[src/rtl/seq_alu_pkg.sv]
// seq_alu_pkg: op codes and FSM state encoding shared by the sequential ALU.
// The multiplier op is only implemented when SEQ_ALU_MUL_EN is defined.
package seq_alu_pkg;

   localparam logic [3:0] OP_ADD  = 4'd0;
   localparam logic [3:0] OP_SUB  = 4'd1;
   localparam logic [3:0] OP_NOT  = 4'd2;
   localparam logic [3:0] OP_AND  = 4'd3;
   localparam logic [3:0] OP_OR   = 4'd4;
   localparam logic [3:0] OP_XOR  = 4'd5;
   localparam logic [3:0] OP_SLT  = 4'd6;
   localparam logic [3:0] OP_SEQ  = 4'd7;
   localparam logic [3:0] OP_SLTU = 4'd8;
   localparam logic [3:0] OP_SLL  = 4'd9;
   localparam logic [3:0] OP_SRL  = 4'd10;
   localparam logic [3:0] OP_SRA  = 4'd11;
   localparam logic [3:0] OP_MUL  = 4'd12;
   localparam logic [3:0] OP_LAST = 4'd12;

   typedef enum logic [1:0] {
      IDLE = 2'd0,
      BUSY = 2'd1,
      DONE = 2'd2
   } state_t;

endpackage

[src/rtl/seq_alu_mul.sv]
// seq_alu_mul: iterative unsigned shift-add multiplier, one multiplier bit
// per clock. A start pulse loads the operands; done pulses for one cycle once
// all WIDTH bits have been consumed, and product then holds the full result.
module seq_alu_mul #(
   parameter int WIDTH = 8
) (
   input  logic               clk,
   input  logic               rst,
   input  logic               start,
   input  logic [WIDTH-1:0]   a,
   input  logic [WIDTH-1:0]   b,
   output logic               busy,
   output logic               done,
   output logic [2*WIDTH-1:0] product
);

   localparam int CW = (WIDTH > 1) ? $clog2(WIDTH) : 1;
   localparam logic [CW-1:0] LAST = CW'(WIDTH - 1);

   logic [2*WIDTH-1:0] acc_q;
   logic [2*WIDTH-1:0] mcand_q;
   logic [WIDTH-1:0]   mplier_q;
   logic [CW-1:0]      cnt_q;
   logic               busy_q;
   logic               done_q;

   // Load on start, then add the shifted multiplicand for each set multiplier bit.
   always_ff @(posedge clk) begin
      if (rst) begin
         acc_q    <= '0;
         mcand_q  <= '0;
         mplier_q <= '0;
         cnt_q    <= '0;
         busy_q   <= 1'b0;
         done_q   <= 1'b0;
      end else begin
         done_q <= 1'b0;
         if (start) begin
            acc_q    <= '0;
            mcand_q  <= {{WIDTH{1'b0}}, a};
            mplier_q <= b;
            cnt_q    <= '0;
            busy_q   <= 1'b1;
         end else if (busy_q) begin
            if (mplier_q[0]) begin
               acc_q <= acc_q + mcand_q;
            end
            mcand_q  <= mcand_q << 1;
            mplier_q <= mplier_q >> 1;
            cnt_q    <= cnt_q + 1'b1;
            if (cnt_q == LAST) begin
               busy_q <= 1'b0;
               done_q <= 1'b1;
            end
         end
      end
   end

   assign busy    = busy_q;
   assign done    = done_q;
   assign product = acc_q;

endmodule

[src/rtl/seq_alu.sv]
// seq_alu: handshaked integer execute unit. Single-cycle ops register their
// result straight into DONE; MUL (only when SEQ_ALU_MUL_EN is defined) runs
// the iterative multiplier in BUSY first. Without the macro, op 12 is illegal.
module seq_alu
   import seq_alu_pkg::*;
#(
   parameter int WIDTH = 8,
   parameter int SHW   = $clog2(WIDTH)
) (
   input  logic             clk,
   input  logic             rst,
   input  logic             in_valid,
   output logic             in_ready,
   input  logic [WIDTH-1:0] da,
   input  logic [WIDTH-1:0] db,
   input  logic [3:0]       ALU_ctr,
   output logic             out_valid,
   input  logic             out_ready,
   output logic [WIDTH-1:0] ALUout,
   output logic [WIDTH-1:0] mul_hi,
   output logic             less,
   output logic             zero,
   output logic             overflow,
   output logic             cout,
   output logic             illegal
);

   state_t           state_q;
   logic [WIDTH-1:0] aluOut_q;
   logic             outValid_q;
   logic             less_q, zero_q, ovf_q, cout_q, illegal_q;

   logic             accept;
   logic             subD;
   logic [WIDTH-1:0] bOpD;
   logic [WIDTH:0]   addD;
   logic [WIDTH-1:0] sumD;
   logic             carryD;
   logic             ovfRawD;
   logic [SHW-1:0]   shamtD;
   logic [WIDTH-1:0] resD;
   logic             lessD, zeroD, ovfD, coutD, illegalD;

   // A new op is taken whenever the producer offers one and we can accept it.
   always_comb begin
      in_ready = 1'b0;
      case (state_q)
         IDLE:    in_ready = 1'b1;
         DONE:    in_ready = out_ready;
         default: in_ready = 1'b0;
      endcase
   end

   assign accept = in_valid & in_ready;

   // Shared adder, its flags, and the single-cycle result mux.
   always_comb begin
      subD    = (ALU_ctr == OP_SUB) || (ALU_ctr == OP_SLT) ||
                (ALU_ctr == OP_SEQ) || (ALU_ctr == OP_SLTU);
      bOpD    = subD ? ~db : db;
      addD    = {1'b0, da} + {1'b0, bOpD} + {{WIDTH{1'b0}}, subD};
      sumD    = addD[WIDTH-1:0];
      carryD  = addD[WIDTH];
      ovfRawD = (da[WIDTH-1] == bOpD[WIDTH-1]) && (sumD[WIDTH-1] != da[WIDTH-1]);
      shamtD  = db[SHW-1:0];

      coutD    = carryD;
      zeroD    = (sumD == '0);
      ovfD     = ((ALU_ctr == OP_ADD) || (ALU_ctr == OP_SUB)) ? ovfRawD : 1'b0;
      lessD    = (ALU_ctr == OP_SLTU) ? ~carryD : (sumD[WIDTH-1] ^ ovfRawD);
      illegalD = 1'b0;
      resD     = '0;

      case (ALU_ctr)
         OP_ADD, OP_SUB: resD = sumD;
         OP_NOT:         resD = ~da;
         OP_AND:         resD = da & db;
         OP_OR:          resD = da | db;
         OP_XOR:         resD = da ^ db;
         OP_SLT, OP_SLTU: resD = {{(WIDTH-1){1'b0}}, lessD};
         OP_SEQ:         resD = {{(WIDTH-1){1'b0}}, zeroD};
         OP_SLL:         resD = da << shamtD;
         OP_SRL:         resD = da >> shamtD;
         OP_SRA:         resD = $signed(da) >>> shamtD;
         default: begin
            resD     = '0;
            illegalD = 1'b1;
            coutD    = 1'b0;
            zeroD    = 1'b0;
            ovfD     = 1'b0;
            lessD    = 1'b0;
         end
      endcase
   end

`ifdef SEQ_ALU_MUL_EN
   logic               mulStart;
   logic               mulBusy;
   logic               mulDone;
   logic [2*WIDTH-1:0] mulProduct;
   logic [WIDTH-1:0]   mulHi_q;

   assign mulStart = accept && (ALU_ctr == OP_MUL);

   seq_alu_mul #(.WIDTH(WIDTH)) uMul (
      .clk     (clk),
      .rst     (rst),
      .start   (mulStart),
      .a       (da),
      .b       (db),
      .busy    (mulBusy),
      .done    (mulDone),
      .product (mulProduct)
   );
`endif

   // Control FSM with registered result and flags held until consumed.
   always_ff @(posedge clk) begin
      if (rst) begin
         state_q    <= IDLE;
         outValid_q <= 1'b0;
         aluOut_q   <= '0;
         less_q     <= 1'b0;
         zero_q     <= 1'b0;
         ovf_q      <= 1'b0;
         cout_q     <= 1'b0;
         illegal_q  <= 1'b0;
`ifdef SEQ_ALU_MUL_EN
         mulHi_q    <= '0;
`endif
      end else begin
`ifdef SEQ_ALU_MUL_EN
         if (mulStart) begin
            state_q    <= BUSY;
            outValid_q <= 1'b0;
         end else
`endif
         if (accept) begin
            state_q    <= DONE;
            outValid_q <= 1'b1;
            aluOut_q   <= resD;
            less_q     <= lessD;
            zero_q     <= zeroD;
            ovf_q      <= ovfD;
            cout_q     <= coutD;
            illegal_q  <= illegalD;
`ifdef SEQ_ALU_MUL_EN
            mulHi_q    <= '0;
`endif
         end else begin
            case (state_q)
`ifdef SEQ_ALU_MUL_EN
               BUSY: begin
                  if (mulDone && !mulBusy) begin
                     state_q    <= DONE;
                     outValid_q <= 1'b1;
                     aluOut_q   <= mulProduct[WIDTH-1:0];
                     mulHi_q    <= mulProduct[2*WIDTH-1:WIDTH];
                     ovf_q      <= |mulProduct[2*WIDTH-1:WIDTH];
                     less_q     <= 1'b0;
                     zero_q     <= 1'b0;
                     cout_q     <= 1'b0;
                     illegal_q  <= 1'b0;
                  end
               end
`endif
               DONE: begin
                  if (out_ready) begin
                     state_q    <= IDLE;
                     outValid_q <= 1'b0;
                  end
               end
               default: ;
            endcase
         end
      end
   end

   assign out_valid = outValid_q;
   assign ALUout    = aluOut_q;
   assign less      = less_q;
   assign zero      = zero_q;
   assign overflow  = ovf_q;
   assign cout      = cout_q;
   assign illegal   = illegal_q;
`ifdef SEQ_ALU_MUL_EN
   assign mul_hi    = mulHi_q;
`else
   assign mul_hi    = '0;
`endif

endmodule

[config.mk]
export PLATFORM = asap7
export DESIGN_NAME = seq_alu
export DESIGN_NICKNAME = d
export VERILOG_FILES = /design/src/rtl/seq_alu_pkg.sv /design/src/rtl/seq_alu_mul.sv /design/src/rtl/seq_alu.sv
export SDC_FILE = /design/constraint.sdc
export NUM_CORES = 1
export LEC_CHECK = 0
export BUFFER_PORTS_ARGS = -buffer_cell BUFx3_ASAP7_75t_R
export CELL_PAD_IN_SITES_DETAIL_PLACEMENT = 0
export CELL_PAD_IN_SITES_GLOBAL_PLACEMENT = 1
export CORE_ASPECT_RATIO = 1.75
export CORE_MARGIN = 1
export CORE_UTILIZATION = 40
export CORNER = WC
export CTS_BUF_LIST = BUFx4_ASAP7_75t_R BUFx8_ASAP7_75t_R
export CTS_CLUSTER_SIZE = 8
export DETAILED_ROUTE_END_ITERATION = 10
export PLACE_DENSITY = 0.87
export SLEW_MARGIN = 40
export SYNTH_ARGS = -nofsm -noshare
export SYNTH_HDL_FRONTEND = slang
export SYNTH_SLANG_ARGS = --single-unit
export TNS_END_PERCENT = 30
[constraint.sdc]
# times in ps, capacitances in fF
create_clock -name clk -period 1100 [get_ports clk]
set_clock_uncertainty 5 [all_clocks]
set_input_delay 0 -clock clk [delete_from_list [all_inputs] [get_ports clk]]
set_output_delay 0 -clock clk [all_outputs]
set_load 1 [all_outputs]
==> results of run 1 <==
==> state kept, by name (all words and copies together), names as in the netlist <==
signal,count
ALUout,8
cout,1
illegal,1
less,1
overflow,1
state_q,1
zero,1
==> repair_timing <==
action,CTS,global route
hold buffers,5,0
endpoints found under the setup margin,0,0
hold endpoints to repair,6,0
resized for setup,0,0
==> layout make-up <==
class | instances | area, sq um | share of cell area (%)
multi-input combinational | 284 | 31.8 | 70.4
sequential | 14 | 4.08 | 9.04
timing repair buffer | 44 | 3.76 | 8.33
tap | 98 | 2.86 | 6.33
inverter | 42 | 1.85 | 4.10
clock buffer | 4 | 0.481 | 1.07
tie | 8 | 0.350 | 0.775
==> power groups by stage <==
stage          sequential (mW)  clock (mW)  combinational, mW
3_3_place_gp            0.0139           0             0.0351
5_1_grt                 0.0136      0.0103             0.0373
4_1_cts                 0.0135     0.00993             0.0357
2_1_floorplan           0.0139           0             0.0308
6_report                0.0135      0.0100             0.0360
3_5_place_dp            0.0139           0             0.0354
==> critical path: stages <==
cell and delay, ps:
BUFx3_ASAP7_75t_R 48, XNOR2x1_ASAP7_75t_R 67, NOR2x2_ASAP7_75t_R 59, NOR2x1_ASAP7_75t_R 42, XNOR2x2_ASAP7_75t_R 66, FAx1_ASAP7_75t_R 43
INVx1_ASAP7_75t_R 35, NOR2x1_ASAP7_75t_R 22, AO221x1_ASAP7_75t_R 49, OA211x2_ASAP7_75t_R 53, AOI211x1_ASAP7_75t_R 37, OR5x1_ASAP7_75t_R 86
AND4x1_ASAP7_75t_R 33, AO21x2_ASAP7_75t_R 37
==> metrics by stage <==
stage	utilization [%]	worst slack [ps]	cell area, sq um
2_1_floorplan	-	483	41.6
3_3_place_gp	44.0	430	44.3
3_5_place_dp	44.0	413	44.3
4_1_cts	44.8	490	45.2
5_1_grt	44.8	467	45.2
6_report	44.8	476	45.2
==> cells by family (layout without fill, tap and decap cells) <==
group	Yosys count	after routing	synth area share, %
fa+ha+maj	3	3	1.13
buf+inv	84	90	13.0
xor+xnor	11	11	4.38
simple gates	128	128	28.6
compound gates	142	142	42.9
flops	14	14	9.90
other cells	1	8	0.106
==> final timing paths <==
| kind | to | depth (start not counted) |
|---|---|---|
| worst max-delay path | ALUout[0] | 14 |
| worst min-delay path | ALUout[1] | 4 |
| worst max register to register | ALUout[3] | 8 |
| worst min register to register | ALUout[1] | 1 |
==> layout by cell type, fill, tap and decap left out, drive strengths merged, types with 8 or more instances in the layout <==
cell and n:
TIELO 8, BUF 48, OR4 9, XNOR2 11
AO21 31, OR3 30, NOR2 19, AND2 14
OA21 22, OA211 32, DFFHQN 14, AND3 15
INV 42, OR2 13, NAND2 16, AOI211 8
==> per-layer routing <==
| metal | global-route usage [%] | vias up | part of all wire [%] |
|---|---|---|---|
| M6 | 0 | 0 | 0 |
| M2 | 15.4 | 1939 | 30 |
| M4 | 1.25 | 34 | 8.9 |
| M5 | 1.74 | 0 | 2.6 |
| M1 | - | 1400 | - |
| M3 | 20.9 | 242 | 59 |
| M7 | 0 | - | 0 |
==> flow_results.xml, run 1 <==
<?xml version="1.0" encoding="UTF-8"?>
<metrics>
  <group name="synth">
    <metric name="synth_most_common_cell" unit="">INVx1_ASAP7_75t_R</metric>
    <metric name="yosys.area.top_type_share" unit="%">9.90</metric>
    <metric name="yosys-top-cells-area" unit="">DFFHQNx1_ASAP7_75t_R, OA211x2_ASAP7_75t_R, AO21x1_ASAP7_75t_R</metric>
    <metric name="synth_top_cell_by_area" unit="">DFFHQNx1_ASAP7_75t_R</metric>
    <metric name="yosysWarningCount" unit="">1</metric>
    <metric name="netlist_instances" unit="">383</metric>
    <metric name="mappedNetlistArea" unit="sq um">41.2</metric>
    <metric name="synth.yosys.seq_area_share" unit="%">9.90</metric>
    <metric name="post_synth_num_cell_types" unit="">46</metric>
    <metric name="synth_commonest_cells" unit="">INVx1_ASAP7_75t_R, BUFx2_ASAP7_75t_R, OA211x2_ASAP7_75t_R</metric>
    <metric name="synth_async_sr_flop_share" unit="%">0</metric>
    <metric name="synthesis_stage_register_bit_count" unit="">14</metric>
    <metric name="synth-main-ff-cell" unit="">DFFHQNx1_ASAP7_75t_R</metric>
    <metric name="postSynthAreaPerCell" unit="sq um">0.108</metric>
  </group>
  <group name="placement">
    <metric name="place.detailed.instances" unit="">485</metric>
    <metric name="placement.io_buffers" unit="">38</metric>
    <metric name="hpwl" unit="um">866</metric>
    <metric name="finalWeightedCongestion" unit="">0.559</metric>
  </group>
  <group name="route">
    <metric name="detailroute.via_count" unit="">3615</metric>
    <metric name="finalWirelength" unit="um">1060</metric>
    <metric name="dr_wl_m3" unit="um">622</metric>
    <metric name="drc" unit="">0</metric>
    <metric name="postRouteAntennaNets" unit="">0</metric>
    <metric name="wire_per_inst" unit="um">2.14</metric>
    <metric name="drt_first_iter_violations" unit="">89</metric>
    <metric name="drt_pre_antenna_iters" unit="">6</metric>
    <metric name="detail_route.vias_per_cell" unit="">7.32</metric>
    <metric name="dr_wl_m4" unit="um">94</metric>
    <metric name="wl_m2" unit="um">312</metric>
  </group>
  <group name="power_and_ir_drop">
    <metric name="power.switching_fraction" unit="%">38.6</metric>
    <metric name="total_leakage_power" unit="nW">476</metric>
    <metric name="power_frac_clock" unit="%">16.8</metric>
    <metric name="combinational_power_share" unit="%">60.5</metric>
    <metric name="power_density" unit="nW/um^2">1320</metric>
    <metric name="power.net_switching" unit="mW">0.0230</metric>
    <metric name="vdd_drop_max" unit="mV">0.247</metric>
    <metric name="power_report.internal_total" unit="mW">0.0361</metric>
    <metric name="power.total" unit="mW">0.0595</metric>
    <metric name="sequentialPowerShare" unit="%">22.7</metric>
  </group>
  <group name="worst_setup_path">
    <metric name="crit_arrival" unit="ps">686</metric>
    <metric name="critical_path_data_required_time" unit="ps">1162</metric>
    <metric name="crit_path_start_kind" unit="">input pin</metric>
    <metric name="critical_path.endpoint_type" unit="">register</metric>
    <metric name="critical_path_class" unit="">input pin to register</metric>
    <metric name="critical_path_peak_fanout" unit="">19</metric>
    <metric name="worstReg2RegStart" unit="">state_q[1]</metric>
    <metric name="setup.reg_to_reg.worst_slack" unit="ps">633</metric>
    <metric name="worst_setup_path_startpoint" unit="">ALU_ctr[0]</metric>
  </group>
  <group name="floorplanning">
    <metric name="initial_utilization" unit="%">40.9</metric>
    <metric name="ios" unit="">47</metric>
    <metric name="rows" unit="">49</metric>
    <metric name="fp.dieH" unit="um">15.4</metric>
    <metric name="dieArea" unit="sq um">149</metric>
    <metric name="die_x" unit="um">9.68</metric>
    <metric name="core_region_area" unit="sq um">101</metric>
  </group>
  <group name="global_routing">
    <metric name="number_of_global_route_vias_before_repair" unit="">3302</metric>
    <metric name="largest_net_degree_at_the_start_of_global_routing" unit="">25</metric>
    <metric name="grt.total_usage" unit="%">8.39</metric>
    <metric name="grt_remaining_overflow" unit="">0</metric>
    <metric name="wire_length_of_the_first_global_routing_pass" unit="um">1600</metric>
  </group>
  <group name="layout">
    <metric name="fin_nets" unit="">422</metric>
    <metric name="final-instance-count-excl-fill" unit="">494</metric>
    <metric name="filler_cell_count" unit="">566</metric>
    <metric name="share_of_final_layout_standard_cells_stronger_than_drive_strength_1" unit="%">40.9</metric>
    <metric name="syn2layout_area_growth" unit="%">9.47</metric>
    <metric name="antenna_cells" unit="">0</metric>
  </group>
  <group name="sta">
    <metric name="period_minus_slack" unit="ps">624</metric>
    <metric name="worst_hold_margin" unit="ps">0.979</metric>
    <metric name="worst_slew_pin_slew" unit="ps">166</metric>
    <metric name="grt_setup_unrepaired" unit="">no</metric>
    <metric name="final_max_slew_viol_count" unit="">0</metric>
    <metric name="max_slew_margin" unit="%">48.3</metric>
    <metric name="maxClockFrequency" unit="MHz">1600</metric>
    <metric name="timing.final.hold_violations" unit="">0</metric>
    <metric name="tns" unit="ps">0</metric>
    <metric name="finalSetupViolations" unit="">0</metric>
    <metric name="final.period_utilization" unit="%">56.7</metric>
  </group>
  <group name="clock_network">
    <metric name="cts.reportedPaths.clkPinSlew" unit="ps">27</metric>
    <metric name="cts_root_buf" unit="">BUFx4_ASAP7_75t_R</metric>
    <metric name="clk_latency" unit="ps">71</metric>
    <metric name="post-cts-setup-buffer-count" unit="">0</metric>
    <metric name="tritoncts" unit="">built</metric>
    <metric name="h_tree_levels" unit="">1</metric>
    <metric name="cts_made_buffers" unit="">3</metric>
    <metric name="buffer_depth_of_the_longest_clock_path" unit="">2</metric>
    <metric name="cts.sinks" unit="">14</metric>
  </group>
  <group name="hold_path">
    <metric name="holdCritStartpoint" unit="">rst</metric>
    <metric name="min-delay-path-class" unit="">input pin to register</metric>
  </group>
  <group name="run_status">
    <metric name="status" unit="">completed</metric>
  </group>
  <group name="flow_run">
    <metric name="maxCapViolations" unit="">0</metric>
  </group>
</metrics>
Power figures use the tool's default switching activity.
==> run 2, diff against run 1 <==
Settings changed: ABC_AREA set to 1, PLACE_DENSITY 0.87 to 0.88.
Clock period 1100 ps to 590 ps, I/O delays scaled along.
==> flow_results.xml, run 2 <==
<?xml version="1.0" encoding="UTF-8"?>
<metrics>
  <group name="run_status">
    <metric name="status" unit="">completed</metric>
  </group>
  <group name="sta">
    <metric name="finalSetupViolations" unit="">0</metric>
    <metric name="max_slew_margin" unit="%">54.8</metric>
    <metric name="timing.final.ws_setup" unit="ps">67.1</metric>
    <metric name="grt_setup_unrepaired" unit="">no</metric>
    <metric name="final_max_slew_viol_count" unit="">0</metric>
    <metric name="tns" unit="ps">0</metric>
    <metric name="worst_slew_pin_slew" unit="ps">145</metric>
    <metric name="period_minus_slack" unit="ps">523</metric>
    <metric name="timing.final.hold_violations" unit="">0</metric>
    <metric name="maxClockFrequency" unit="MHz">1910</metric>
    <metric name="final.period_utilization" unit="%">88.6</metric>
  </group>
  <group name="synth">
    <metric name="synth_async_sr_flop_share" unit="%">0</metric>
    <metric name="synth-main-ff-cell" unit="">DFFHQNx1_ASAP7_75t_R</metric>
    <metric name="postSynthAreaPerCell" unit="sq um">0.101</metric>
    <metric name="yosys-top-cells-area" unit="">DFFHQNx1_ASAP7_75t_R, NOR2x1_ASAP7_75t_R, AO21x1_ASAP7_75t_R</metric>
    <metric name="synth_most_common_cell" unit="">INVx1_ASAP7_75t_R</metric>
    <metric name="synth_commonest_cells" unit="">INVx1_ASAP7_75t_R, NOR2x1_ASAP7_75t_R, AO21x1_ASAP7_75t_R</metric>
    <metric name="synth.yosys.seq_area_share" unit="%">10.9</metric>
    <metric name="netlist_instances" unit="">371</metric>
    <metric name="yosys.area.top_type_share" unit="%">10.9</metric>
    <metric name="yosysWarningCount" unit="">1</metric>
    <metric name="synthesis_stage_register_bit_count" unit="">14</metric>
    <metric name="mappedNetlistArea" unit="sq um">37.4</metric>
    <metric name="post_synth_num_cell_types" unit="">38</metric>
    <metric name="synth_top_cell_by_area" unit="">DFFHQNx1_ASAP7_75t_R</metric>
  </group>
  <group name="power_and_ir_drop">
    <metric name="power.net_switching" unit="mW">0.0414</metric>
    <metric name="power_density" unit="nW/um^2">2370</metric>
    <metric name="power.switching_fraction" unit="%">40.2</metric>
    <metric name="vdd_drop_max" unit="mV">0.528</metric>
    <metric name="power_report.internal_total" unit="mW">0.0610</metric>
    <metric name="sequentialPowerShare" unit="%">24.2</metric>
    <metric name="total_leakage_power" unit="nW">489</metric>
    <metric name="combinational_power_share" unit="%">57.4</metric>
    <metric name="power_frac_clock" unit="%">18.4</metric>
    <metric name="power.total" unit="mW">0.103</metric>
  </group>
  <group name="floorplanning">
    <metric name="rows" unit="">47</metric>
    <metric name="die_x" unit="um">9.31</metric>
    <metric name="dieArea" unit="sq um">138</metric>
    <metric name="core_region_area" unit="sq um">91.8</metric>
    <metric name="ios" unit="">47</metric>
    <metric name="fp.dieH" unit="um">14.8</metric>
    <metric name="initial_utilization" unit="%">40.7</metric>
  </group>
  <group name="worst_setup_path">
    <metric name="critical_path.endpoint_type" unit="">register</metric>
    <metric name="critical_path_class" unit="">input pin to register</metric>
    <metric name="crit_arrival" unit="ps">569</metric>
    <metric name="cell_family_with_most_cp_delay" unit="">simple AND/OR/NAND/NOR gates</metric>
    <metric name="setup.reg_to_reg.worst_slack" unit="ps">97</metric>
    <metric name="critical_path_data_required_time" unit="ps">636</metric>
    <metric name="worstPathBufferInverterCount" unit="">2</metric>
    <metric name="crit_path_start_kind" unit="">input pin</metric>
    <metric name="slowest_stage" unit="">FAx1_ASAP7_75t_R</metric>
    <metric name="crit_path_max_incr_delay" unit="ps">95</metric>
    <metric name="critical_path_peak_fanout" unit="">4</metric>
    <metric name="critical_path_cell_by_cell" unit="">BUFx2, BUFx3, NOR2x1, NAND2x2, NAND2x1, NOR2x2, NAND2x1, NAND2x2, FAx1, OR2x2, AOI21x1, OAI21x1, NOR2x1, NAND2x1, NOR3x1, AOI21x1, AOI21x1</metric>
  </group>
  <group name="placement">
    <metric name="placement.setup.worst_slack" unit="ps">10.0</metric>
    <metric name="hpwl" unit="um">801</metric>
    <metric name="finalWeightedCongestion" unit="">0.558</metric>
    <metric name="placement.io_buffers" unit="">38</metric>
  </group>
  <group name="global_routing">
    <metric name="wire_length_of_the_first_global_routing_pass" unit="um">1440</metric>
    <metric name="largest_net_degree_at_the_start_of_global_routing" unit="">21</metric>
    <metric name="number_of_global_route_vias_before_repair" unit="">3048</metric>
    <metric name="grt_remaining_overflow" unit="">0</metric>
    <metric name="grt.total_usage" unit="%">8.31</metric>
  </group>
  <group name="flow_run">
    <metric name="maxCapViolations" unit="">0</metric>
  </group>
  <group name="layout">
    <metric name="filler_cell_count" unit="">532</metric>
    <metric name="share_of_final_layout_standard_cells_stronger_than_drive_strength_1" unit="%">30.3</metric>
    <metric name="antenna_cells" unit="">0</metric>
    <metric name="multi_input_area" unit="sq um">28.1</metric>
    <metric name="fin_nets" unit="">439</metric>
    <metric name="regArea" unit="sq um">4.08</metric>
    <metric name="commonest_cells_after_routing_fill_and_taps_aside" unit="">INVx1_ASAP7_75t_R, NOR2x1_ASAP7_75t_R, BUFx3_ASAP7_75t_R</metric>
    <metric name="layout.cells.most_common" unit="">INVx1_ASAP7_75t_R</metric>
    <metric name="largest_register_ff_count" unit="">8</metric>
    <metric name="syn2layout_area_growth" unit="%">15.9</metric>
  </group>
  <group name="route">
    <metric name="finalWirelength" unit="um">909</metric>
    <metric name="drc" unit="">0</metric>
    <metric name="drt_first_iter_violations" unit="">72</metric>
    <metric name="wire_per_inst" unit="um">1.79</metric>
    <metric name="postRouteAntennaNets" unit="">0</metric>
    <metric name="drt_pre_antenna_iters" unit="">2</metric>
    <metric name="detail_route.vias_per_cell" unit="">6.10</metric>
    <metric name="detailroute.via_count" unit="">3093</metric>
  </group>
  <group name="clock_network">
    <metric name="buffer_depth_of_the_longest_clock_path" unit="">2</metric>
    <metric name="tritoncts" unit="">built</metric>
    <metric name="h_tree_levels" unit="">1</metric>
    <metric name="cts.sinks" unit="">14</metric>
    <metric name="cts.repair.resized" unit="">0</metric>
    <metric name="post-cts-setup-buffer-count" unit="">0</metric>
    <metric name="cts.reportedPaths.clkPinSlew" unit="ps">27</metric>
    <metric name="cts_root_buf" unit="">BUFx4_ASAP7_75t_R</metric>
    <metric name="clk_latency" unit="ps">71</metric>
    <metric name="cts_made_buffers" unit="">3</metric>
  </group>
  <group name="hold_path">
    <metric name="min-delay-path-class" unit="">input pin to register</metric>
  </group>
</metrics>
## run 2: changes by cell type in the layout (fill, tap and decap cells not counted), sizes merged, moves of 11 or more
cell,change
OA211,-23
OR3,-21
INV,+23
AOI21,+19
BUF,+12
OR2,-12
NOR2,+27
OAI21,+11
NAND2,+18
OA21,-12
## run 2: worst register-to-register path, stage delays in order, from the launching register on
cell and delay [ps]:
DFFHQNx1_ASAP7_75t_R 87, NOR2x1_ASAP7_75t_R 28, INVx1_ASAP7_75t_R 39, AND2x2_ASAP7_75t_R 63
INVx1_ASAP7_75t_R 68, AO21x1_ASAP7_75t_R 55, INVx1_ASAP7_75t_R 32, AND3x1_ASAP7_75t_R 45
AO21x1_ASAP7_75t_R 26, AND2x2_ASAP7_75t_R 29
## run 2: final cells by class
cell class | count | area share (%)
tie | 8 | 0.807
multi-input combinational | 266 | 64.8
sequential | 14 | 9.41
tap | 94 | 6.32
inverter | 65 | 6.83
clock buffer | 4 | 1.11
timing repair buffer | 56 | 10.7
## run 2: metal layers
metal / routed length (um) / GRT usage, % / vias up
M7: 0 / 0 / -
M6: 0 / 0 / 0
M5: 24 / 2.00 / 0
M4: 68 / 1.60 / 27
M3: 550 / 21.9 / 167
M2: 266 / 13.7 / 1618
M1: - / - / 1281
## run 2: cells by family (layout without fill, tap and decap cells)
group,after synthesis,in the layout,share of synthesized area (%)
AND/OR/NAND/NOR,140,140,35.7
AO/OA/AOI/OAI,114,114,34.0
buffers and inverters,90,125,13.8
flip-flops,14,14,10.9
XOR/XNOR,11,11,4.83
adder cells (fa/ha/maj),1,1,0.546
other,1,8,0.117
## run 2: per-stage QoR
stage | cells | utilization [%] | area, sq um | hold slack, ps
2_1_floorplan | 378 | - | 37.7 | 12.3
3_3_place_gp | 494 | 46.0 | 42.2 | 26.7
3_5_place_dp | 494 | 46.0 | 42.2 | 27.3
4_1_cts | 507 | 47.2 | 43.4 | 3.33
5_1_grt | 507 | 47.2 | 43.4 | 6.21
6_report | 507 | 47.2 | 43.4 | 2.18
## run 2: final timing paths
path | start | end | depth (start not counted)
min reg2reg | ALUout[3] | ALUout[3] | 1
min | rst | zero | 4
max | ALU_ctr[0] | ALUout[0] | 17
max reg2reg | state_q[1] | cout | 9
## run 2: power by group through the flow
stage,Combinational [mW],Sequential [mW],Clock [mW]
2_1_floorplan,0.0487,0.0256,0
5_1_grt,0.0619,0.0251,0.0193
3_3_place_gp,0.0577,0.0257,0
6_report,0.0590,0.0249,0.0189
4_1_cts,0.0590,0.0250,0.0186
3_5_place_dp,0.0581,0.0257,0
## run 2: timing repair
action / CTS / global route
hold endpoints to repair: 10 / 0
hold buffers: 9 / 0
endpoints found under the setup margin: 0 / 0
